[src/rtl/mem_req_scheduler_pkg.sv]
// mem_req_scheduler_pkg
//   Shared widths, FSM state encoding and index helper for the memory request
//   scheduler and its round-robin arbiter.
package mem_req_scheduler_pkg;

  localparam int ADDR_WIDTH = 16;
  localparam int DATA_WIDTH = 32;

  // wait-counter width and saturation value used when aging is built in
  localparam int              AGE_W   = 4;
  localparam logic [AGE_W-1:0] AGE_MAX = 4'd15;

  typedef enum logic {
    SCHED_ARB  = 1'b0,
    SCHED_LOCK = 1'b1
  } sched_state_e;

  // idx is always < 2*n here, so one conditional subtract wraps it
  function automatic int wrap_idx(int idx, int n);
    return (idx >= n) ? idx - n : idx;
  endfunction

endpackage

[src/rtl/mem_req_scheduler_rr_arbiter.sv]
// rr_arbiter
//   Combinational rotating-priority encoder. The first set bit of req_i found
//   searching upward from ptr_i (with wrap-around) wins.
// Ports:
//   req_i      request vector
//   ptr_i      index holding highest priority this cycle
//   gnt_o      one-hot grant
//   gnt_idx_o  binary index of the granted bit
//   any_o      at least one request present
module rr_arbiter
  import mem_req_scheduler_pkg::*;
#(
  parameter int N     = 4,
  parameter int IDX_W = 2
) (
  input  logic [N-1:0]     req_i,
  input  logic [IDX_W-1:0] ptr_i,
  output logic [N-1:0]     gnt_o,
  output logic [IDX_W-1:0] gnt_idx_o,
  output logic             any_o
);

  always_comb begin
    int idx;
    gnt_o     = '0;
    gnt_idx_o = '0;
    any_o     = 1'b0;
    for (int i = 0; i < N; i++) begin
      idx = wrap_idx(int'(ptr_i) + i, N);
      if (!any_o && req_i[idx]) begin
        any_o      = 1'b1;
        gnt_o[idx] = 1'b1;
        gnt_idx_o  = IDX_W'(idx);
      end
    end
  end

endmodule

[src/rtl/mem_req_scheduler.sv]
// mem_req_scheduler
//   Shares one single-port SRAM between NUM_REQ requesters. Round-robin
//   arbitration with burst lock, registered command issue, and a MEM_LAT-deep
//   tag pipeline that routes read data back to the issuing requester.
//   Build option MEM_SCHED_AGING_EN adds per-requester 4-bit wait counters;
//   a requester that has waited 15 cycles pre-empts round-robin and any lock.
// Ports:
//   clk_i, rst_i        clock, synchronous active-high reset
//   req_*_i / req_ready_o   per-requester command channel (valid/ready)
//   resp_valid_o        one-hot read-data valid, resp_rdata_o shared data
//   mem_ready_i         memory accepts a command this cycle
//   mem_ce_o/we/addr/wdata  registered memory command
//   mem_rdata_i         read data, MEM_LAT cycles after a read mem_ce_o
//   busy_o              lock held or a read in flight
//
// state      | meaning
// SCHED_ARB  | round-robin among all valid requesters
// SCHED_LOCK | only lock_id may be granted (burst in progress)
module mem_req_scheduler
  import mem_req_scheduler_pkg::*;
#(
  parameter int NUM_REQ = 4,
  parameter int ID_W    = 2,
  parameter int MEM_LAT = 2
) (
  input  logic                          clk_i,
  input  logic                          rst_i,
  input  logic [NUM_REQ-1:0]            req_valid_i,
  output logic [NUM_REQ-1:0]            req_ready_o,
  input  logic [NUM_REQ-1:0]            req_we_i,
  input  logic [NUM_REQ-1:0]            req_lock_i,
  input  logic [NUM_REQ*ADDR_WIDTH-1:0] req_addr_i,
  input  logic [NUM_REQ*DATA_WIDTH-1:0] req_wdata_i,
  output logic [NUM_REQ-1:0]            resp_valid_o,
  output logic [DATA_WIDTH-1:0]         resp_rdata_o,
  input  logic                          mem_ready_i,
  output logic                          mem_ce_o,
  output logic                          mem_we_o,
  output logic [ADDR_WIDTH-1:0]         mem_addr_o,
  output logic [DATA_WIDTH-1:0]         mem_wdata_o,
  input  logic [DATA_WIDTH-1:0]         mem_rdata_i,
  output logic                          busy_o
);

  typedef struct packed {
    logic            rd;
    logic [ID_W-1:0] id;
  } pipe_ent_t;

  sched_state_e     state_q, state_d;
  logic [ID_W-1:0]  lock_id_q, lock_id_d;
  logic [ID_W-1:0]  rr_ptr_q, rr_ptr_d;

  logic [NUM_REQ-1:0] arb_req, arb_gnt;
  logic [ID_W-1:0]    arb_idx, win_idx;
  logic               arb_any, win_any, hs;

  logic               age_win;
  logic [ID_W-1:0]    aged_idx;
  logic [NUM_REQ-1:0] aged_gnt;

  logic                  mem_ce_q, mem_we_q;
  logic [ADDR_WIDTH-1:0] mem_addr_q;
  logic [DATA_WIDTH-1:0] mem_wdata_q;
  logic [ID_W-1:0]       id_q;
  pipe_ent_t             pipe_q [MEM_LAT];

  // while locked, everyone except the lock holder is masked off
  always_comb begin
    arb_req = req_valid_i;
    if (state_q == SCHED_LOCK) begin
      arb_req             = '0;
      arb_req[lock_id_q]  = req_valid_i[lock_id_q];
    end
  end

  rr_arbiter #(.N(NUM_REQ), .IDX_W(ID_W)) u_rr_arbiter (
    .req_i     (arb_req),
    .ptr_i     (rr_ptr_q),
    .gnt_o     (arb_gnt),
    .gnt_idx_o (arb_idx),
    .any_o     (arb_any)
  );

`ifdef MEM_SCHED_AGING_EN
  logic [AGE_W-1:0] age_q [NUM_REQ];

  // descending scan so the lowest aged index is the one left standing
  always_comb begin
    age_win  = 1'b0;
    aged_idx = '0;
    aged_gnt = '0;
    for (int i = NUM_REQ - 1; i >= 0; i--) begin
      if (req_valid_i[i] && (age_q[i] == AGE_MAX)) begin
        age_win  = 1'b1;
        aged_idx = ID_W'(i);
        aged_gnt = NUM_REQ'(1) << i;
      end
    end
  end

  always_ff @(posedge clk_i) begin
    for (int i = 0; i < NUM_REQ; i++) begin
      if (rst_i || req_ready_o[i] || !req_valid_i[i]) begin
        age_q[i] <= '0;
      end else if (age_q[i] != AGE_MAX) begin
        age_q[i] <= age_q[i] + 1'b1;
      end
    end
  end
`else
  assign age_win  = 1'b0;
  assign aged_idx = '0;
  assign aged_gnt = '0;
`endif

  always_comb begin
    win_any     = age_win || arb_any;
    win_idx     = age_win ? aged_idx : arb_idx;
    hs          = win_any && mem_ready_i && !rst_i;
    req_ready_o = '0;
    if (hs) begin
      req_ready_o = age_win ? aged_gnt : arb_gnt;
    end
  end

  // an aged grant always ends in ARB, which is how it breaks a held lock
  always_comb begin
    state_d   = state_q;
    lock_id_d = lock_id_q;
    rr_ptr_d  = rr_ptr_q;
    if (hs) begin
      if (req_lock_i[win_idx] && !age_win) begin
        state_d   = SCHED_LOCK;
        lock_id_d = win_idx;
      end else begin
        state_d  = SCHED_ARB;
        rr_ptr_d = ID_W'(wrap_idx(int'(win_idx) + 1, NUM_REQ));
      end
    end else if ((state_q == SCHED_LOCK) && !req_valid_i[lock_id_q]) begin
      state_d = SCHED_ARB;
    end
  end

  always_ff @(posedge clk_i) begin
    if (rst_i) begin
      state_q     <= SCHED_ARB;
      lock_id_q   <= '0;
      rr_ptr_q    <= '0;
      mem_ce_q    <= 1'b0;
      mem_we_q    <= 1'b0;
      mem_addr_q  <= '0;
      mem_wdata_q <= '0;
      id_q        <= '0;
    end else begin
      state_q   <= state_d;
      lock_id_q <= lock_id_d;
      rr_ptr_q  <= rr_ptr_d;
      mem_ce_q  <= hs;
      if (hs) begin
        mem_we_q    <= req_we_i[win_idx];
        mem_addr_q  <= req_addr_i[int'(win_idx)*ADDR_WIDTH +: ADDR_WIDTH];
        mem_wdata_q <= req_wdata_i[int'(win_idx)*DATA_WIDTH +: DATA_WIDTH];
        id_q        <= win_idx;
      end
    end
  end

  // stage 0 is loaded in the cycle after mem_ce, so the tail lines up with
  // mem_rdata exactly MEM_LAT cycles after the command
  always_ff @(posedge clk_i) begin
    if (rst_i) begin
      for (int i = 0; i < MEM_LAT; i++) pipe_q[i] <= '0;
    end else begin
      pipe_q[0] <= '{rd: mem_ce_q && !mem_we_q, id: id_q};
      for (int i = 1; i < MEM_LAT; i++) pipe_q[i] <= pipe_q[i-1];
    end
  end

  always_comb begin
    resp_valid_o = '0;
    if (pipe_q[MEM_LAT-1].rd) begin
      resp_valid_o[pipe_q[MEM_LAT-1].id] = 1'b1;
    end
  end

  always_comb begin
    busy_o = (state_q == SCHED_LOCK) || (mem_ce_q && !mem_we_q);
    for (int i = 0; i < MEM_LAT; i++) busy_o = busy_o || pipe_q[i].rd;
  end

  assign resp_rdata_o = mem_rdata_i;
  assign mem_ce_o     = mem_ce_q;
  assign mem_we_o     = mem_we_q;
  assign mem_addr_o   = mem_addr_q;
  assign mem_wdata_o  = mem_wdata_q;

endmodule
[config.mk]
export PLATFORM = asap7
export DESIGN_NAME = mem_req_scheduler
export DESIGN_NICKNAME = d
export VERILOG_FILES = /design/src/rtl/mem_req_scheduler_pkg.sv /design/src/rtl/mem_req_scheduler_rr_arbiter.sv /design/src/rtl/mem_req_scheduler.sv
export SDC_FILE = /design/constraint.sdc
export NUM_CORES = 1
export LEC_CHECK = 0
export BUFFER_PORTS_ARGS = -buffer_cell BUFx2_ASAP7_75t_R
export CORE_UTILIZATION = 30
export CORNER = TC
export CTS_BUF_LIST = BUFx8_ASAP7_75t_R
export DETAILED_ROUTE_END_ITERATION = 10
export PLACE_DENSITY = 0.64
export SYNTH_ARGS = -nofsm -noshare
export SYNTH_HDL_FRONTEND = slang
export SYNTH_SLANG_ARGS = --single-unit
[constraint.sdc]
# times in ps, capacitances in fF
create_clock -name clk_i -period 1206 [get_ports clk_i]
set_input_delay 120.6 -clock clk_i [delete_from_list [all_inputs] [get_ports clk_i]]
set_output_delay 120.6 -clock clk_i [all_outputs]
set_load 1 [all_outputs]
**Word level (Yosys, flattened, before mapping)**

Memories as Yosys holds them, arrays and structs flattened.
Cells that the tools add are included.

- Register bits after elaboration: 57
- RAM bits: 6
- Bits of input ports: 239
- Output and inout port bits: 91
- Memories kept: 1

- Add/sub/neg operators: 9
- Magnitude comparators: 18
- Shifts and indexed selects: 2
- Multiplexer cells: 58
- Bitwise gates (word level): 7
- Reductions and logical operators: 25

Memories:

| name | words | bits a word | read ports | clocked after memory_dff | wr ports | RTL line | RTL |
|---|---|---|---|---|---|---|---|
| pipe_q | 2 | 3 | 2 | 0 | 2 | mem_req_scheduler.sv:66 | `pipe_ent_t pipe_q [MEM_LAT];` |

Operators by type and width:

| operator | number |
|---|---|
| greater-or-equal comparator 32 x 1 -> 1 bit, second input constant | 4 |
| less-than comparator 32 x 4 -> 1 bit, second input constant | 4 |
| 2-to-1 mux 32 bit | 4 |
| variable part select 128 x 8 -> 32 bit | 1 |
| greater-or-equal comparator 32 x 4 -> 1 bit, second input constant | 3 |
| subtractor 32 x 4 -> 32 bit, second input constant | 3 |
| variable part select 64 x 7 -> 16 bit | 1 |
| 2-to-1 mux 4 bit | 7 |
| 2-to-1 mux 1 bit | 27 |
| binary-select mux 1 bit (select 2 bit) | 7 |
| logical AND 1 bit | 13 |
| demux 1 bit (select 2 bit) | 6 |
| bitwise OR 4 bit | 3 |
| 2-to-1 mux 2 bit | 5 |
| less-than comparator 2 x 3 -> 1 bit, second input constant | 3 |
| adder 2 x 1 -> 3 bit, second input constant | 2 |
| adder 2 x 2 -> 3 bit, second input constant | 2 |
| zero test 1 bit | 6 |
| 2-to-1 mux 3 bit | 2 |
| AND 4 bit | 1 |
| greater-or-equal comparator 2 x 1 -> 1 bit, second input constant | 2 |
| AND reduction 2 bit | 2 |
| subtractor 2 x 3 -> 4 bit, second input constant | 1 |
| greater-or-equal comparator 2 x 3 -> 1 bit, second input constant | 1 |
| other kinds (6) | 9 |

**Logic depth before layout (Yosys ltp)**

Gate-level depths: netlist of run 1.

- Depth after elaboration: 23
- Gate-level depth with buffers: 13
- Gate-level depth less buffers: 9

**Cells and area by module**

From an unflattened synthesis of run 1, not the netlist that was laid out.

- Cell total of the unflattened synthesis: 712
- Area, all modules: 72.769 um^2

By module, submodules not included:

| module | times used | cells an instance | area an instance (um^2) |
|---|---|---|---|
| mem_req_scheduler | 1 | 683 | 69.532 |
| rr_arbiter | 1 | 29 | 3.237 |

**Worst setup path before layout of run 1**

No wires, ideal clock.

- Path type: input-to-output
- Start: input req_valid_i[2]
- End: output req_ready_o[1]
- Data arrival time: 411.2 ps
- Setup slack: 674.2 ps
- Cell stages on the path: 9
- Path buffers: 2
- Path through: AND2x2 AND2x2 AOI221x1 OA211x2 OR4x1 NOR3x1 BUFx2 BUFx2 AND3x1

- Cells in the longest elaborated chain, start to end: 20
- Elaborated cells between the ends (all ways): 36
- Classes of those cells: 24 x mux; 4 x bitwise; 8 x reduce/logical

RTL lines:

| item | RTL line | RTL |
|---|---|---|
| start: declaration | mem_req_scheduler.sv:28 | `input logic [NUM_REQ-1:0] req_valid_i,` |
| binary-select mux 1 bit (select 2 bit) | mem_req_scheduler.sv:73 | `arb_req[lock_id_q] = req_valid_i[lock_id_q];` |
| 2-to-1 mux 1 bit (implied by the code) | mem_req_scheduler.sv:73 |  |
| AND 4 bit (no line) | - |  |
| 2-to-1 mux 4 bit (*) | mem_req_scheduler.sv:71 | `if (state_q == SCHED_LOCK) begin` |
| binary-select mux 1 bit (select 2 bit) | mem_req_scheduler_rr_arbiter.sv:30 | `if (!any_o && req_i[idx]) begin` |
| 2-to-1 mux 1 bit (implied by the code) (2 in series) | mem_req_scheduler_rr_arbiter.sv:30 |  |
| 2-to-1 mux 1 bit | mem_req_scheduler_rr_arbiter.sv:30 |  |
| zero test 1 bit | mem_req_scheduler_rr_arbiter.sv:30 |  |
| [2 not listed] | - |  |
| zero test 1 bit | mem_req_scheduler_rr_arbiter.sv:30 |  |
| logical AND 1 bit | mem_req_scheduler_rr_arbiter.sv:30 |  |
| 2-to-1 mux 1 bit | mem_req_scheduler_rr_arbiter.sv:30 |  |
| zero test 1 bit | mem_req_scheduler_rr_arbiter.sv:30 |  |
| logical AND 1 bit | mem_req_scheduler_rr_arbiter.sv:30 |  |
| 2-to-1 mux 1 bit | mem_req_scheduler_rr_arbiter.sv:30 |  |
| logical AND 1 bit (2 in series) | mem_req_scheduler.sv:120 | `hs = win_any && mem_ready_i && !rst_i;` |
| 2-to-1 mux 4 bit (*) | mem_req_scheduler.sv:122 | `if (hs) begin` |
| end: declaration | mem_req_scheduler.sv:29 | `output logic [NUM_REQ-1:0] req_ready_o,` |

Every way passes the cells marked *; elsewhere a longest branch is shown, timed or not. The select of a mux whose other input is x is not followed.

**Worst setup path in the final report of run 1**

- Start: register rr_ptr_q[0]
- End: output req_ready_o[3]

- Cells in the longest elaborated chain, start to end: 18
- Elaborated cells between the ends (all ways): 67
- Classes of those cells: 7 x add/sub; 12 x order compare; 33 x mux; 3 x bitwise; 12 x reduce/logical

RTL lines:

| item | RTL line | RTL |
|---|---|---|
| start: declaration | mem_req_scheduler.sv:52 | `logic [ID_W-1:0] rr_ptr_q, rr_ptr_d;` |
| start signal: assignment | mem_req_scheduler.sv:158 | `rr_ptr_q <= rr_ptr_d;` |
| branches (longest 17 deep; another with subtractor 32 x 4 -> 32 bit) | - |  |
| 2-to-1 mux 4 bit (*) | mem_req_scheduler.sv:122 |  |

Mark *: on every way between the ends. The select of a mux whose other input is x is not followed.

==> reports/results.ini, run 1 <==
[sta]
rsz_0062_raised_after_global_routing = false
maxSlewViolCount = 0
maxSlewHeadroom = 0.2348
layout_setup_ws_ps = 385.4
holdWs_ps = 49.16
final-hold-violation-count = 0
min_period_over_period = 0.6804
count_of_endpoints_failing_setup_in_the_final_report = 0
worst_slew_pin_slew_ps = 244.9
clock.fmax_ghz = 1.219
timing.clock.skew_ps = 2.491
period_minus_slack_ps = 820.6
setup_total_negative_slack_ps = 0

[logic_synthesis]
syn_inst = 596
cells_taking_the_most_area_after_synthesis = DFFHQNx1 27%, AND2x2 9.3%, AO21x1 8.0%
synthMostInstantiatedCell = INVx1
syn_avg_cell_area_um2 = 0.1131
netlist_top_cells_count = 78 x INVx1, 72 x AND2x2, 69 x BUFx2, 63 x DFFHQNx1, 62 x AO21x1
synth_area_um2 = 67.39
synthDominantCellAreaShare = 0.2726
synth_nets = 835
yosysSeqAreaShare = 0.2726
synthArstFlopShare = 0
netlist-cell-type-count = 31
synth-main-ff-cell = DFFHQNx1
ys_ff_latch = 63
yosys.area.top_type = DFFHQNx1
synth.yosys.warnings = 1

[placed_design]
place_worst_setup_slack_ps = 400.6
place_hpwl_um = 1579
gp_routability_congestion = 0.5628
post_detailed_placement_cell_area_um2 = 84.27
port-buffer-count = 265

[floorplanning]
dieArea_um2 = 288.6
x_dimension_of_the_die_um = 16.99
core_region_area_um2 = 222.1
io_pins = 330
rows = 55
floorplan.initialDensity = 0.3034
floorplan.die.height_um = 16.99

[route]
first_iter_violations = 109
remaining_drc_errors = 0
wl_cell_um = 2.268
vias = 6217
vias_per_cell = 6.824
firstDrtPassIters = 2
route.antenna.remaining_nets = 0
totalWireLength_um = 2066

[layout]
flow.area_growth_from_synthesis_pct = 27.93
ratio_of_cells_with_drive_above_1_in_the_final_layout = 0.5418
design.final.nets = 1036
insertedDiodeCount = 0
layout.cell_area.non_filler_um2 = 86.21

[cts]
numCtsBuffers = 9
cts.clk_slew.worst_paths_ps = 15
cts_buffer_depth = 2
post_cts.resized_instances = 0
cts_tree = done
clock_tree.root_cell = BUFx8
clock_sink_count = 63
postCtsSetupBuffers = 0
clkLatencyLatePin_ps = 53
number_of_buffers_inserted_by_hold_repair_at_cts = 0
htreeDepth = 3

[setup_path]
timing.reg2reg.setup_slack_ps = 487
rr_startpoint = rr_ptr_q[0]
timing.critical_path.fanout_max = 29
startpoint_type = flip-flop
worst-r2r-cell-count = 10
cp.arrival_ps = 700
worst_setup_path_endpoint = req_ready_o[3]
worst-setup-path-type = reg2out
worstReg2RegEnd = mem_wdata_o[20]
critical_path.startpoint = rr_ptr_q[0]
endpoint_kind = output port
worst-endpoint-required_ps = 1085

[global_route]
grt_max_degree = 56
global_router_s_overall_resource_usage = 0.08515
grt_pass1_wl_um = 3075
grt_pass1_vias = 5952
grt.overflow.total = 0

[worst_hold_path]
min_path_type = reg2reg
worstHoldPathCells = 1

[outcome]
outcome = finished, final reports clean

[power]
power.density_nw_per_um2 = 5481
report.power.total_mw = 0.4726
max-vdd-ir-drop_v = 0.001687
power_leakage_nw = 74.70

[flow_run]
maxCapViolCount = 0

worst min path at each step:
stage                      start           end  slack [ps]
finish              pipe_q[0][0]  pipe_q[0][3]          49
global route        pipe_q[0][0]  pipe_q[0][3]          51
CTS                 pipe_q[0][0]  pipe_q[0][3]          50
detailed placement  pipe_q[0][0]  pipe_q[0][3]          50
global placement    pipe_q[0][0]  pipe_q[0][3]          50
floorplan           pipe_q[0][0]  pipe_q[0][3]          49
metal layers:
metal	global-route usage	up-vias	wire, µm
M7	0	-	0
M6	0.004198	4	9
M5	0.03390	20	138
M4	0.04812	180	312
M3	0.1513	472	855
M2	0.1851	3091	749
M1	-	2450	-
power breakdown:
group,internal [mW],leakage [nW],switching (mW)
Sequential,0.106,14.1,0.0113
Combinational,0.150,58.1,0.155
Clock,0.0267,2.48,0.0238
kinds of logic (layout without fill, tap and decap cells):
| kind of cell | count (synthesis) | count (layout) | share of synthesized area |
|---|---|---|---|
| AO/OA/AOI/OAI | 204 | 204 | 0.3553 |
| flip-flops | 63 | 63 | 0.2726 |
| AND/OR/NAND/NOR | 169 | 169 | 0.2274 |
| XOR/XNOR | 2 | 2 | 0.004760 |
| buffers and inverters | 158 | 363 | 0.1400 |
layout make-up:
cell class	count	area [µm²]
inverter	80	3.528
multi-input combinational	375	39.58
tap	110	3.208
fill	1186	135.9
timing repair buffer	268	19.58
clock buffer	9	1.575
clock inverter	6	0.3645
sequential	63	18.37
worst max-delay path, cell delays in order (launching register included):
cell	delay, ps
DFFHQNx1	110
INVx2	40
AND2x2	34
AO221x1	54
OR4x1	59
NAND2x1	120
NOR2x1	131
AND2x2	61
BUFx2	25
sequential cells by signal, indices dropped and copies added, names as in the netlist:
signal	cells
pipe_q	6
id_q	2
lock_id_q	2
mem_wdata_o	32
rr_ptr_q	2
state_q	1
mem_ce_o	1
mem_addr_o	16
mem_we_o	1
cells in the final DEF (no fill, tap or decap):
master / Yosys / layout
BUFx2: 69 / 265
INVx1: 78 / 80
AND2x2: 72 / 72
DFFHQNx1: 63 / 63
AO21x1: 62 / 62
NAND2x1: 40 / 40
AND3x1: 32 / 32
OA21x2: 28 / 28
OA211x2: 28 / 28
AO32x1: 22 / 22
AO222x2: 17 / 17
AOI211x1: 12 / 12
AOI21x1: 11 / 11
OAI21x1: 9 / 9
BUFx8: 0 / 9
NOR2x1: 8 / 8
AO22x1: 6 / 6
INVx2: 2 / 5
NOR3x1: 5 / 5
AO221x1: 4 / 4
AOI221x1: 4 / 4
OR4x1: 4 / 4
AND4x1: 3 / 3
BUFx3: 7 / 3
XNOR2x2: 2 / 2
OR3x1: 2 / 2
OR3x2: 1 / 1
AO211x2: 1 / 1
AND2x4: 1 / 1
OR2x2: 1 / 1
INVx5: 0 / 1
through the flow:
step | utilization | cells
floorplan | - | 596
global placement | 0.3794 | 896
detailed placement | 0.3794 | 896
CTS | 0.3881 | 911
global route | 0.3881 | 911
finish | 0.3881 | 911
Power figures use the tool's default switching activity.
==> inputs of run 2 (changes only) <==
--- a/config.mk
+++ b/config.mk
@@ -5,12 +5,13 @@
 export SDC_FILE = /design/constraint.sdc
 export NUM_CORES = 1
 export LEC_CHECK = 0
+export ABC_AREA = 1
 export BUFFER_PORTS_ARGS = -buffer_cell BUFx2_ASAP7_75t_R
 export CORE_UTILIZATION = 30
 export CORNER = TC
 export CTS_BUF_LIST = BUFx8_ASAP7_75t_R
 export DETAILED_ROUTE_END_ITERATION = 10
-export PLACE_DENSITY = 0.64
+export PLACE_DENSITY = 0.65
 export SYNTH_ARGS = -nofsm -noshare
 export SYNTH_HDL_FRONTEND = slang
 export SYNTH_SLANG_ARGS = --single-unit
==> constraint.sdc (replaced) <==
# times in ps, capacitances in fF
create_clock -name clk_i -period 700 [get_ports clk_i]
set_input_delay 70 -clock clk_i [delete_from_list [all_inputs] [get_ports clk_i]]
set_output_delay 70 -clock clk_i [all_outputs]
set_load 1 [all_outputs]
==> run 2 against run 1 <==
  * Global-route usage shrank 0.32 points
  * Critical path type unchanged
  * First-iteration DRC count down 17%
  * Synthesized area grew 17%
  * Clock-buffer cell count is the same
  * Critical endpoint is now req_ready_o[2]
==> reports/results.ini, run 2 <==
[setup_path]
worst-setup-path-type = reg2out
timing.critical_path.fanout_max = 16
worst-endpoint-required_ps = 630
timing.reg2reg.setup_slack_ps = 124
worst-r2r-cell-count = 12
endpoint_kind = output port
startpoint_type = flip-flop
worstReg2RegEnd = mem_addr_o[14]
rr_startpoint = rr_ptr_q[0]
cp.arrival_ps = 556

[layout]
mostFrequentLayoutCells = 265 x BUFx2, 90 x NAND2x1, 82 x AOI21x1, 77 x INVx1, 76 x NOR2x1
ratio_of_cells_with_drive_above_1_in_the_final_layout = 0.3698
seq_area_um2 = 18.37
design.final.nets = 1148
num-fill-cells = 1359
most_frequent_standard_cell_in_the_layout_excluding_fill_and_tap_cells = BUFx2
combined_area_of_the_multi_input_logic_cells_um2 = 50.08
largest_reg_flops = 32
flow.area_growth_from_synthesis_pct = 24.49
insertedDiodeCount = 0

[outcome]
outcome = finished, final reports clean

[cts]
postCtsSetupBuffers = 0
cts_buffer_depth = 2
clock_tree.root_cell = BUFx8
numCtsBuffers = 9
clock_sink_count = 63
cts_tree = done
cts.clk_slew.worst_paths_ps = 16
clkLatencyLatePin_ps = 53
htreeDepth = 3
post_cts.resized_instances = 0
number_of_buffers_inserted_by_hold_repair_at_cts = 0

[sta]
min_period_over_period = 0.8942
clock.fmax_ghz = 1.598
holdWs_ps = 36.72
timing.clock.skew_ps = 3.130
setup_total_negative_slack_ps = 0
worst_slew_pin_slew_ps = 231.2
count_of_endpoints_failing_setup_in_the_final_report = 0
rsz_0062_raised_after_global_routing = false
maxSlewViolCount = 0
period_minus_slack_ps = 626.0
final-hold-violation-count = 0
maxSlewHeadroom = 0.2774

[logic_synthesis]
synth_nets = 940
synth-main-ff-cell = DFFHQNx1
synthArstFlopShare = 0
synth.yosys.warnings = 1
netlist-cell-type-count = 28
netlist_top_cells_count = 90 x NAND2x1, 82 x AOI21x1, 76 x NOR2x1, 75 x INVx1, 63 x DFFHQNx1
cells_taking_the_most_area_after_synthesis = DFFHQNx1 23%, AOI21x1 12%, NAND2x1 10%
yosys.area.top_type = DFFHQNx1
syn_avg_cell_area_um2 = 0.1120
synthMostInstantiatedCell = NAND2x1
synthDominantCellAreaShare = 0.2339
ys_ff_latch = 63
yosysSeqAreaShare = 0.2339
synth_area_um2 = 78.54
syn_inst = 701

[floorplanning]
core_region_area_um2 = 257.2
floorplan.die.height_um = 18.18
rows = 59
x_dimension_of_the_die_um = 18.18
floorplan.initialDensity = 0.3054
io_pins = 330
dieArea_um2 = 330.5

[route]
route.antenna.remaining_nets = 0
firstDrtPassIters = 4
dr_wl_m3_um = 954
vias_per_cell = 6.498
remaining_drc_errors = 0
wl_m4_um = 298
first_iter_violations = 91
vias = 6706
wl_cell_um = 2.187
totalWireLength_um = 2257
route.layer.m2.wl_um = 811

[placed_design]
gp_routability_congestion = 0.5798
place_hpwl_um = 1814
port-buffer-count = 265

[global_route]
global_router_s_overall_resource_usage = 0.08191
grt_pass1_wl_um = 3397
grt_pass1_vias = 6690
grt.overflow.total = 0
grt_max_degree = 41

[worst_hold_path]
worstHoldPathCells = 3
worstHoldEndpoint = mem_wdata_o[28]
min-delay-start = req_wdata_i[92]
min_path_type = in2reg

[flow_run]
maxCapViolCount = 0

==> run 2: worst max-delay path by stage <==
stage / from / endpoint / slack (ps)
3_3_place_gp: rr_ptr_q[0] / mem_wdata_o[5] / 143
2_1_floorplan: rr_ptr_q[1] / req_ready_o[2] / 277
6_report: rr_ptr_q[0] / req_ready_o[2] / 74
3_5_place_dp: rr_ptr_q[0] / mem_wdata_o[29] / 132
4_1_cts: rr_ptr_q[0] / req_ready_o[2] / 74
5_1_grt: rr_ptr_q[0] / req_ready_o[2] / 48
==> run 2: cells by family after synthesis <==
kind of cell | synth area share
AOI/OAI and AO/OA | 0.3247
xor gates and xnor gates | 0.002042
buffers and inverters | 0.1285
DFF | 0.2339
and+or+nand+nor | 0.3109
==> run 2: stage by stage <==
step / utilization / std cells / setup slack (ps) / instance area (µm²)
finish: 0.3801 / 1032 / 74.05 / 97.77
global route: 0.3801 / 1032 / 47.50 / 97.77
CTS: 0.3801 / 1032 / 74.39 / 97.77
detailed placement: 0.3725 / 1016 / 131.5 / 95.81
global placement: 0.3725 / 1016 / 143.5 / 95.81
floorplan: - / 701 / 276.5 / 78.54
==> run 2: layout make-up <==
cell class | instances | share of cell area
Clock buffer | 9 | 0.01610
Inverter | 78 | 0.03564
Timing Repair Buffer | 277 | 0.2089
Clock inverter | 7 | 0.004026
Tap cell | 118 | 0.03519
Multi-Input combinational cell | 480 | 0.5122
Sequential cell | 63 | 0.1879
==> run 2: layer usage <==
| layer | share of wire | global-route usage |
|---|---|---|
| M2 | 0.36 | 0.1717 |
| M3 | 0.42 | 0.1474 |
| M4 | 0.13 | 0.04938 |
| M5 | 0.084 | 0.03659 |
| M6 | 0.00089 | 0.001336 |
| M7 | 0 | 0 |
==> run 2: worst max-delay path, stage by stage, from the launching register on <==
cell	delay, ps
DFFHQNx1	93
INVx2	65
OAI21x1	31
AOI21x1	32
NOR2x2	25
NOR2x2	22
NAND2x1	18
NAND2x2	32
NOR2x2	22
NAND2x2	49
NOR2x2	59
BUFx2	41
Power of run 2 is left out: the tool's default activity adds up to more than one toggle a clock period on the data nets, which glitch-free logic cannot reach.
